$ cat config.mk
export PLATFORM = asap7
export DESIGN_NAME = mac_accumulator
export DESIGN_NICKNAME = d
export VERILOG_FILES = /design/src/rtl/mac_accumulator.sv
export SDC_FILE = /design/constraint.sdc
export NUM_CORES = 1
export LEC_CHECK = 0
export BUFFER_PORTS_ARGS = -buffer_cell BUFx3_ASAP7_75t_R
export CORE_MARGIN = 1
export CORE_UTILIZATION = 50
export CORNER = WC
export CTS_CLUSTER_DIAMETER = 15
export DETAILED_ROUTE_END_ITERATION = 16
export HOLD_SLACK_MARGIN = 3.0
export PLACE_DENSITY_LB_ADDON = 0.25
export SYNTH_ARGS = -nofsm -noshare
export SYNTH_HDL_FRONTEND = slang
export SYNTH_SLANG_ARGS = --single-unit
$ cat constraint.sdc
# times in ps, capacitances in fF
create_clock -name clk -period 2010 [get_ports clk]
set_clock_uncertainty 15 [all_clocks]
set_input_delay 603 -clock clk [delete_from_list [all_inputs] [get_ports clk]]
set_output_delay 603 -clock clk [all_outputs]
set_load 5 [all_outputs]
$ cat src/rtl/mac_accumulator.sv
// mac_accumulator: streaming signed multiply-accumulate for one neuron output.
// Three-stage pipeline: multiply, accumulate N_TERMS products, scale and
// saturate to Q(OUT_WIDTH-OUT_FRACTION).OUT_FRACTION.
// Optional build macro MAC_ROUND_EN: round half toward +inf before the shift
// (undefined: plain floor truncation). Latency is the same either way.
//
// Handshake: in_valid qualifies x/w for exactly the cycle it is high; there is
// no ready, every valid term is taken. out_ready is a one-cycle strobe that
// marks out (and sat) as new; the consumer must take every strobe.
module mac_accumulator #(
    parameter int DATA_WIDTH      = 12,
    parameter int DATA_FRACTION   = 10,
    parameter int WEIGHT_WIDTH    = 8,
    parameter int WEIGHT_FRACTION = 6,
    parameter int N_TERMS         = 16,
    parameter int ACC_WIDTH       = 32,
    parameter int OUT_WIDTH       = 16,
    parameter int OUT_FRACTION    = 12
) (
    input  logic                        clk,
    input  logic                        rst_n,
    input  logic                        in_valid,
    input  logic signed [DATA_WIDTH-1:0]   x,
    input  logic signed [WEIGHT_WIDTH-1:0] w,
    output logic signed [OUT_WIDTH-1:0] out,
    output logic                        out_ready,
    output logic                        sat,
    output logic                        busy
);

    localparam int PROD_W = DATA_WIDTH + WEIGHT_WIDTH;
    localparam int SHIFT  = DATA_FRACTION + WEIGHT_FRACTION - OUT_FRACTION;
    localparam int CNT_W  = (N_TERMS > 1) ? $clog2(N_TERMS) : 1;
    localparam int EXT_W  = ACC_WIDTH + 1;

    logic signed [PROD_W-1:0]    prod_q;
    logic                        prod_v;
    logic [CNT_W-1:0]            cnt;
    logic signed [ACC_WIDTH-1:0] acc;
    logic                        done_v;

    logic signed [ACC_WIDTH-1:0] prod_ext;
    logic signed [EXT_W-1:0]     rounded;
    logic signed [EXT_W-1:0]     scaled;
    logic                        pos_ovf;
    logic                        neg_ovf;
    logic signed [OUT_WIDTH-1:0] sat_val;

    assign prod_ext = {{(ACC_WIDTH-PROD_W){prod_q[PROD_W-1]}}, prod_q};

    // One extra bit of headroom so the rounding add can never wrap.
`ifdef MAC_ROUND_EN
    localparam logic [EXT_W-1:0] RND = (EXT_W'(1) << SHIFT) >> 1;
    assign rounded = {acc[ACC_WIDTH-1], acc} + $signed(RND);
`else
    assign rounded = {acc[ACC_WIDTH-1], acc};
`endif

    assign scaled  = rounded >>> SHIFT;
    // Overflow when the bits above the output sign bit disagree with the sign.
    assign pos_ovf = !scaled[EXT_W-1] && (|scaled[EXT_W-2:OUT_WIDTH-1]);
    assign neg_ovf =  scaled[EXT_W-1] && !(&scaled[EXT_W-2:OUT_WIDTH-1]);

    // Clamp the scaled sum to the output range.
    always_comb begin
        sat_val = scaled[OUT_WIDTH-1:0];
        if (pos_ovf) begin
            sat_val = {1'b0, {(OUT_WIDTH-1){1'b1}}};
        end else if (neg_ovf) begin
            sat_val = {1'b1, {(OUT_WIDTH-1){1'b0}}};
        end
    end

    // Stage 1: register the signed product of the incoming term.
    always_ff @(posedge clk or negedge rst_n) begin
        if (!rst_n) begin
            prod_q <= '0;
            prod_v <= 1'b0;
        end else begin
            prod_v <= in_valid;
            if (in_valid) begin
                prod_q <= x * w;
            end
        end
    end

    // Stage 2: accumulate; the first term of a vector loads acc directly.
    always_ff @(posedge clk or negedge rst_n) begin
        if (!rst_n) begin
            acc    <= '0;
            cnt    <= '0;
            done_v <= 1'b0;
        end else begin
            done_v <= 1'b0;
            if (prod_v) begin
                if (cnt == '0) begin
                    acc <= prod_ext;
                end else begin
                    acc <= acc + prod_ext;
                end
                if (cnt == CNT_W'(N_TERMS-1)) begin
                    cnt    <= '0;
                    done_v <= 1'b1;
                end else begin
                    cnt <= cnt + CNT_W'(1);
                end
            end
        end
    end

    // Stage 3: publish the finished sum; out holds between results.
    always_ff @(posedge clk or negedge rst_n) begin
        if (!rst_n) begin
            out       <= '0;
            out_ready <= 1'b0;
            sat       <= 1'b0;
        end else begin
            out_ready <= done_v;
            sat       <= done_v && (pos_ovf || neg_ovf);
            if (done_v) begin
                out <= sat_val;
            end
        end
    end

    assign busy = (cnt != '0) || prod_v || done_v;

endmodule

==> impl_metrics.json, run 1 <==
{
  "final-seq-area_um2": 28.8,
  "synth_area_leaders": "DFFASRHQNx1 20%, FAx1 9.7%, AND2x2 7.1%",
  "final-max-slew-violation-count": 0,
  "outcome": "complete, no violations",
  "clock_latency_ps": 94,
  "fp-row-count": 62,
  "multi_input_area_um2": 98.8,
  "finalWirelength_um": 2450,
  "cts_num_sinks": 76,
  "drv_cap": 0,
  "p_per_area_mw_per_mm2": 2980,
  "setup-tns-final_ps": 0,
  "htree_levels": 3,
  "yosysWarnings": 1,
  "path_clk_slew_ps": 36,
  "peakVddDrop_v": 0.000788,
  "slew_headroom_pct": 17.0,
  "cts_root_buffer": "BUFx4",
  "clockBufferDepth": 2,
  "yosysTopAreaCell": "DFFASRHQNx1",
  "worstPathRequired_ps": 2057,
  "drt_iter0_drc": 237,
  "vias_per_cell": 7.05,
  "setup_viol": 0,
  "grt_pass1_vias": 9116,
  "tritoncts": "done",
  "finalPower_mw": 0.445,
  "rsz0062_at_grt": "no",
  "cts-resized-gates": 0,
  "hold_class": "flop to flop",
  "synth_flop_cell": "DFFASRHQNx1",
  "post-route-period-util_pct": 81.2,
  "initial_core_util_pct": 50.7,
  "layout_common_cells": "202 x INVx1, 116 x AND2x2, 94 x AO21x1",
  "area_delta_synth_final_pct": 3.99,
  "ant_nets": 0,
  "ys_types": 43,
  "leakage_nw": 1360,
  "gp_congestion": 0.569,
  "die_w_um": 18.9,
  "pre_cts_ws_ps": 275,
  "diodes": 0,
  "endpoint_kind": "flop",
  "port_buffers": 41,
  "wl_per_cell_um": 1.77,
  "slowest_stage": "FAx1",
  "die_area_um2": 359,
  "core-area_um2": 283,
  "crit_path_start_kind": "input port",
  "final_common_cell": "INVx1",
  "synth_area_um2": 143,
  "nets": 1347,
  "max_slew.worst_pin.slew_ps": 266,
  "synthArstFlopShare_pct": 100,
  "layout_setup_ws_ps": 377,
  "crit_chain": "BUFx3 > INVx1 > AND2x2 > FAx1 > INVx1 > FAx1 > INVx1 > FAx1 > INVx1 > FAx1 > OA221x2 > OAI22x1 > AO222x2 > AND4x1 > AOI221x1 > OR3x1 > MAJx2 > MAJx2 > XOR2x2 > OA21x2",
  "final_hold_viol_count": 0,
  "drt_pass1_iterations": 4,
  "fmax_mhz": 612,
  "yosysSeqAreaShare_pct": 20.1,
  "grt_max_degree": 51,
  "arrival_ps": 1680,
  "post-cts-setup-buffers": 0,
  "synth.top_cell.area_share_pct": 20.1,
  "critPathMaxStageDelay_ps": 203,
  "fillers": 1527,
  "ioPinCount": 42,
  "fin_crit_ps": 1633,
  "drc_errors": 0,
  "dp_hpwl_um": 1900,
  "numCtsBuffers": 9,
  "gr-total-overflow": 0,
  "grt_first_pass_wirelength_um": 4140,
  "worstPathMaxFanout": 10,
  "ctsHoldBuffers": 0,
  "layout-drive-gt1-share_pct": 31.4,
  "dr_total_vias": 9759,
  "die_y_um": 18.9,
  "avgSynthCellArea_um2": 0.118,
  "synthCells": 1214,
  "synth_seq_cells": 76,
  "path_class": "input port to flop",
  "grtUsageTotal_pct": 8.44
}
## metal layers
metal | global-route usage [%] | routed length (um) | vias up | share of wire [%]
M7 | 0 | 0 | - | 0
M6 | 0 | 0 | 0 | 0
M5 | 1.28 | 26 | 0 | 1.1
M4 | 1.48 | 155 | 22 | 6.3
M3 | 18.1 | 1270 | 356 | 52
M2 | 20.0 | 993 | 5544 | 41
M1 | - | - | 3837 | -
## cells in the mapped netlist, drive strengths merged (2+ instances only)
cell type,instances
AND2,116
AND3,43
AND4,21
AO21,96
AO211,2
AO22,18
AO221,9
AO222,5
AO31,2
AO32,5
AOI21,17
AOI211,22
AOI22,10
AOI221,3
BUF,91
DFFASRHQN,76
FA,68
INV,203
MAJ,28
NAND2,72
NAND3,3
NOR2,35
NOR3,5
OA21,47
OA211,19
OA22,2
OA221,3
OAI21,23
OAI22,8
OR2,27
OR3,46
OR4,7
XNOR2,44
XOR2,35
## worst max-delay path, delay by kind of cell
family	cells	cell delay, ps
fa+ha+maj	6	488
xor+xnor	1	49
compound gates	5	248
simple gates	3	147
buf+inv	5	142
## stage by stage
step	cell area [um2]	hold WS (ps)	util, %	instances
final	149	85.4	52.7	1385
after global routing	149	90.6	52.7	1385
after CTS	149	86.8	52.7	1385
after detailed placement	147	87.4	52.1	1369
after global placement	147	86.2	52.1	1369
after floorplan	147	81.8	-	1289
## registers in the layout (all words and copies together), names as in the netlist
register	count
acc	32
cnt	4
done_v	1
out	16
out_ready	1
prod_q	20
prod_v	1
sat	1
## where the power goes
group	leakage, nW	switching (mW)	internal, mW
clock network	27.8	0.0123	0.0105
registers	184	0.0293	0.0596
logic	1150	0.157	0.175
total	1360	0.199	0.245
## final timing paths
check,start,to,slack [ps],cells past startpoint
worst min-delay path,out[15],out[15],85,2
worst max register to register,prod_q[1],acc[28],1209,12
max in group asynchronous,rst_n,acc[27],1245,2
min in group asynchronous,rst_n,acc[26],529,1
worst max-delay path,x[2],prod_q[18],377,20
worst min register to register,out[15],out[15],85,2
## layout make-up
class | count | share of cell area, %
clock buffer | 13 | 0.968
sequential | 76 | 19.3
inverter | 203 | 5.96
tie | 76 | 2.23
tap | 124 | 2.42
clock inverter | 3 | 0.156
multi-input combinational | 843 | 66.2
timing repair buffer | 47 | 2.73
## kinds of logic (layout without fill, tap and decap cells)
| kind of cell | count (synthesis) | count (layout) | share of synthesized area (%) |
|---|---|---|---|
| AO/OA/AOI/OAI | 292 | 292 | 24.0 |
| XOR/XNOR | 79 | 79 | 8.85 |
| adder cells (fa/ha/maj) | 96 | 96 | 12.2 |
| buffers and inverters | 294 | 266 | 11.0 |
| flip-flops | 76 | 76 | 20.1 |
| other | 1 | 76 | 0.0305 |
| AND/OR/NAND/NOR | 376 | 376 | 23.7 |
Note: power is estimated with default switching activity, not from simulation.
==> run 2, diff against run 1 <==
==> constraint.sdc (replaced) <==
# times in ps, capacitances in fF
create_clock -name clk -period 1510 [get_ports clk]
set_clock_uncertainty 15 [all_clocks]
set_input_delay 453 -clock clk [delete_from_list [all_inputs] [get_ports clk]]
set_output_delay 453 -clock clk [all_outputs]
set_load 5 [all_outputs]
==> run 2 against run 1 <==
Hold slack lost 0.064 ps. Global-route usage increased by 0.14 points. Design area grew 1.0%. First-iteration DRC count rose by 26%. Setup slack worse by 310 ps. Critical path depth fell by 1. Count of clock-buffer cells in the layout did not move.
==> impl_metrics.json, run 2 (synthesis results as in run 1) <==
{
  "final_hold_viol_count": 0,
  "fin_crit_ps": 1443,
  "fmax_mhz": 693,
  "wl_per_cell_um": 1.77,
  "clockPowerShare_pct": 5.5,
  "tritoncts": "done",
  "setup-tns-final_ps": 0,
  "path_class": "input port to flop",
  "max_slew.worst_pin.slew_ps": 246,
  "drt_pass1_iterations": 4,
  "setup_viol": 0,
  "clock_latency_ps": 94,
  "rsz0062_at_grt": "no",
  "largest_reg_flops": 32,
  "layout-drive-gt1-share_pct": 32.4,
  "finalWirelength_um": 2490,
  "ioPinCount": 42,
  "die_area_um2": 359,
  "dp_hpwl_um": 1950,
  "m2_length_um": 1020,
  "power.switching_mw": 0.267,
  "grt_first_pass_wirelength_um": 4200,
  "area_delta_synth_final_pct": 5.07,
  "grt_max_degree": 47,
  "top_regs": "acc x32, prod_q x20, out x16",
  "ant_nets": 0,
  "finalPower_mw": 0.601,
  "post-cts-setup-buffers": 0,
  "p_per_area_mw_per_mm2": 3990,
  "p_seq_share_pct": 19.8,
  "p_comb_share_pct": 74.7,
  "pre_cts_ws_ps": -40.2,
  "r2r_cells": 12,
  "intPower_mw": 0.333,
  "dr_total_vias": 9864,
  "core-area_um2": 283,
  "die_w_um": 18.9,
  "cts-resized-gates": 0,
  "final-max-slew-violation-count": 0,
  "worstPathRequired_ps": 1559,
  "vias_per_cell": 7.03,
  "peakVddDrop_v": 0.00115,
  "grt_pass1_vias": 9122,
  "routed-wl-m3_um": 1310,
  "path_clk_slew_ps": 35,
  "grtUsageTotal_pct": 8.58,
  "final_area_um2": 151,
  "ctsHoldBuffers": 0,
  "endpoint_kind": "flop",
  "drc_errors": 0,
  "crit_path_start_kind": "input port",
  "post-route-period-util_pct": 95.6,
  "port_buffers": 41,
  "diodes": 0,
  "layout_common_cells": "202 x INVx1, 116 x AND2x2, 94 x AO21x1",
  "arrival_ps": 1492,
  "fp-row-count": 62,
  "layout_setup_ws_ps": 66.7,
  "outcome": "complete, no violations",
  "gr-total-overflow": 0,
  "htree_levels": 3,
  "drt_iter0_drc": 298,
  "drv_cap": 0,
  "whs_path_depth": 2,
  "numCtsBuffers": 9,
  "gp_congestion": 0.565,
  "nets": 1366,
  "p_sw_share_pct": 44.4,
  "leakage_nw": 1390,
  "die_y_um": 18.9,
  "final_common_cell": "INVx1",
  "cts_root_buffer": "BUFx4",
  "dr_wl_m4_um": 130,
  "worstPathMaxFanout": 14,
  "initial_core_util_pct": 50.7,
  "cts_num_sinks": 76,
  "clockBufferDepth": 2,
  "place_area_um2": 149,
  "hold_class": "flop to flop",
  "regMostFlops": "acc",
  "slew_headroom_pct": 23.2
}
[run 2: critical path: stages]
cell      delay, ps
BUFx3            38
AND2x2           45
FAx1             60
INVx1            30
FAx1             67
INVx1            28
FAx1             60
INVx1            29
FAx1            164
OA221x2         103
OAI22x1          40
AO222x2          56
AND4x1           55
AOI221x1         33
OR3x1            59
MAJx2            47
MAJx2            44
XOR2x2           49
OA21x2           29
[run 2: cell type report]
| type | count | area, um2 |
|---|---|---|
| clock buffers | 13 | 1.68 |
| clock inverters | 2 | 0.175 |
| fillers | 1535 | 132 |
| inverters | 203 | 8.89 |
| multi-input cells | 843 | 98.8 |
| flip-flops and latches | 76 | 28.8 |
| well taps | 124 | 3.62 |
| tie cells | 76 | 3.32 |
| repair buffers | 66 | 5.45 |
[run 2: worst paths after layout]
check	endpoint	from	slack [ps]
worst max-delay path	prod_q[18]	w[2]	67
worst min-delay path	out[15]	out[15]	85
worst max register to register	acc[28]	prod_q[0]	703
worst min register to register	out[15]	out[15]	85
max in group asynchronous	prod_q[14]	rst_n	931
min in group asynchronous	cnt[3]	rst_n	365
[run 2: metrics by stage]
stage               hold WS (ps)  utilization, %  cells
floorplan                   81.8               -   1289
global route                90.0            53.3   1403
CTS                         85.9            53.3   1403
global placement            85.7            52.6   1388
detailed placement          86.7            52.6   1388
finish                      85.3            53.3   1403
[run 2: per-layer routing]
layer	up-vias	global-route usage [%]	share of wire [%]
M1	3871	-	-
M2	5639	20.4	41
M3	332	18.3	53
M4	22	1.11	5.2
M5	0	1.71	1.3
M6	0	0	0
M7	-	0	0
[run 2: power by group through the flow]
stage               Combinational, mW  Clock [mW]  Sequential (mW)
global placement                0.444           0            0.120
detailed placement              0.449           0            0.120
floorplan                       0.435           0           0.0943
global route                    0.471      0.0350            0.122
CTS                             0.449      0.0338            0.119
finish                          0.449      0.0332            0.119
==> run 3, diff against run 2 <==
==> constraint.sdc (replaced) <==
# times in ps, capacitances in fF
create_clock -name clk -period 1510 [get_ports clk]
set_clock_uncertainty 15 [all_clocks]
set_input_delay 302 -clock clk [delete_from_list [all_inputs] [get_ports clk]]
set_output_delay 302 -clock clk [all_outputs]
set_load 5 [all_outputs]
==> run 3 against run 2 <==
Global-route usage hardly changed. Sequential share of layout area grew 0.20 points. Routed wire length is 0.52% lower. Die area unchanged. Count of clock-buffer cells in the layout shrank 4. Power decreased by 1.9%. Critical path depth is 1 lower. Design area decreased by 1.1%. Core utilization is 0.56 points lower. Combinational power shrank 1%. Register-to-register slack improved by 4 ps. Maximum frequency increased by 10%. Largest cell class unchanged. Largest power group unchanged.
==> impl_metrics.json, run 3 (synthesis results as in run 1) <==
{
  "r2r-start": "prod_q[1]",
  "p_comb_share_pct": 75.1,
  "clockPowerShare_pct": 4.7,
  "p_per_area_mw_per_mm2": 3950,
  "clockBufferDepth": 2,
  "m2_length_um": 988,
  "cts_root_buffer": "BUFx4",
  "clock_latency_ps": 94,
  "worstReg2RegEnd": "acc[28]",
  "ioPinCount": 42,
  "final-max-slew-violation-count": 0,
  "ff2ff_setup_slack_ps": 707,
  "dr_total_vias": 9828,
  "whs_path_depth": 2,
  "outcome": "complete, no violations",
  "finalPower_mw": 0.590,
  "die_y_um": 18.9,
  "p_sw_share_pct": 45.1,
  "gr-total-overflow": 0,
  "rsz0062_at_grt": "no",
  "path_clk_slew_ps": 37,
  "drv_cap": 0,
  "ant_nets": 0,
  "setup-tns-final_ps": 0,
  "hold_class": "flop to flop",
  "fin_crit_ps": 1309,
  "critPathMaxStageDelay_ps": 162,
  "multi_input_area_um2": 98.8,
  "final_cells": 1387,
  "grt_pass1_vias": 9140,
  "slew_headroom_pct": 18.1,
  "min_from": "out[15]",
  "core-area_um2": 283,
  "fillers": 1594,
  "hold_ws_ps": 84.6,
  "power.switching_mw": 0.266,
  "drc_errors": 0,
  "tritoncts": "done",
  "setup_viol": 0,
  "critPathBufInv": 2,
  "top_layer": "M5",
  "crit_chain": "BUFx3 > AND2x2 > XNOR2x2 > FAx1 > XOR2x2 > FAx1 > INVx1 > FAx1 > MAJx2 > OAI22x1 > AO222x2 > AND4x1 > AOI221x1 > OR3x1 > MAJx2 > MAJx2 > XOR2x2 > OA21x2",
  "final-seq-area_um2": 28.8,
  "endpoint_kind": "flop",
  "htree_levels": 3,
  "regMostFlops": "acc",
  "cp_top_family": "adder cells",
  "cts_num_sinks": 76,
  "grt_first_pass_wirelength_um": 4210,
  "port_buffers": 41,
  "drt_pass1_iterations": 4,
  "drt_iter0_drc": 244,
  "fmax_mhz": 764,
  "post-cts-setup-buffers": 0,
  "post-place-cells": 1372,
  "largest_reg_flops": 32,
  "worstPathRequired_ps": 1560,
  "leakage_nw": 1360,
  "peakVddDrop_v": 0.00106,
  "dr_wl_m4_um": 154,
  "top_regs": "acc x32, prod_q x20, out x16",
  "hold_end": "out[15]",
  "routed-wl-m3_um": 1290,
  "finalWirelength_um": 2470,
  "max_slew.worst_pin.slew_ps": 262,
  "nets": 1350,
  "worstPathMaxFanout": 24,
  "wl_per_cell_um": 1.78,
  "ctsHoldBuffers": 0,
  "layout_common_cells": "202 x INVx1, 116 x AND2x2, 94 x AO21x1",
  "grtUsageTotal_pct": 8.57,
  "layout-drive-gt1-share_pct": 31.5,
  "final_hold_viol_count": 0,
  "grt_max_degree": 49,
  "arrival_ps": 1359,
  "cts-resized-gates": 0,
  "die_w_um": 18.9,
  "die_area_um2": 359,
  "slowest_stage": "FAx1",
  "p_seq_share_pct": 20.1,
  "intPower_mw": 0.322,
  "post-route-period-util_pct": 86.7,
  "final_common_cell": "INVx1",
  "crit_path_start_kind": "input port",
  "numCtsBuffers": 9,
  "dp_hpwl_um": 1900,
  "vias_per_cell": 7.09,
  "r2r_cells": 12,
  "fp-row-count": 62,
  "gp_congestion": 0.584,
  "initial_core_util_pct": 50.7,
  "diodes": 0,
  "path_class": "input port to flop",
  "area_delta_synth_final_pct": 3.97
}
[run 3: changes by cell type in the layout (fill, tap and decap cells not counted), sizes merged]
cell / previous run / this run
INV: 205 / 209
BUF: 79 / 59
[run 3: how the worst max path moves through the flow]
stage	from	endpoint	slack [ps]	cells after the start
2_1_floorplan	w[0]	prod_q[18]	142	19
3_3_place_gp	w[0]	prod_q[18]	106	19
3_5_place_dp	w[0]	prod_q[18]	92	19
4_1_cts	w[0]	prod_q[18]	195	19
5_1_grt	x[1]	prod_q[18]	158	20
6_report	w[1]	prod_q[18]	201	18
[run 3: power by group through the flow]
| stage | Sequential, mW | Clock [mW] | Combinational, mW |
|---|---|---|---|
| after floorplan | 0.0943 | 0 | 0.435 |
| after global placement | 0.119 | 0 | 0.439 |
| after detailed placement | 0.120 | 0 | 0.443 |
| after CTS | 0.119 | 0.0283 | 0.444 |
| after global routing | 0.121 | 0.0294 | 0.466 |
| final | 0.119 | 0.0278 | 0.443 |
[run 3: worst min-delay path, stage by stage (launching register included)]
cell,delay [ps]
DFFASRHQNx1,88
NAND2x1,15
OA21x2,25
[run 3: metal layers]
| metal | global-route usage [%] | vias up |
|---|---|---|
| M4 | 1.56 | 26 |
| M3 | 18.3 | 351 |
| M2 | 20.1 | 5608 |
| M1 | - | 3843 |
| M6 | 0 | 0 |
| M5 | 1.50 | 0 |
| M7 | 0 | - |
[run 3: cell type report]
cell class,count,area share (%)
clock buffers,9,0.616
clock inverters,6,0.332
inverters,203,5.96
multi-input cells,843,66.2
flip-flops and latches,76,19.3
well taps,124,2.42
tie cells,76,2.23
repair buffers,50,2.88
[run 3: stage by stage]
step / setup slack [ps] / utilization, % / cell area (um2)
after floorplan: 142 / - / 147
after global placement: 106 / 52.2 / 148
after detailed placement: 91.7 / 52.2 / 148
after CTS: 195 / 52.7 / 149
after global routing: 158 / 52.7 / 149
final: 201 / 52.7 / 149
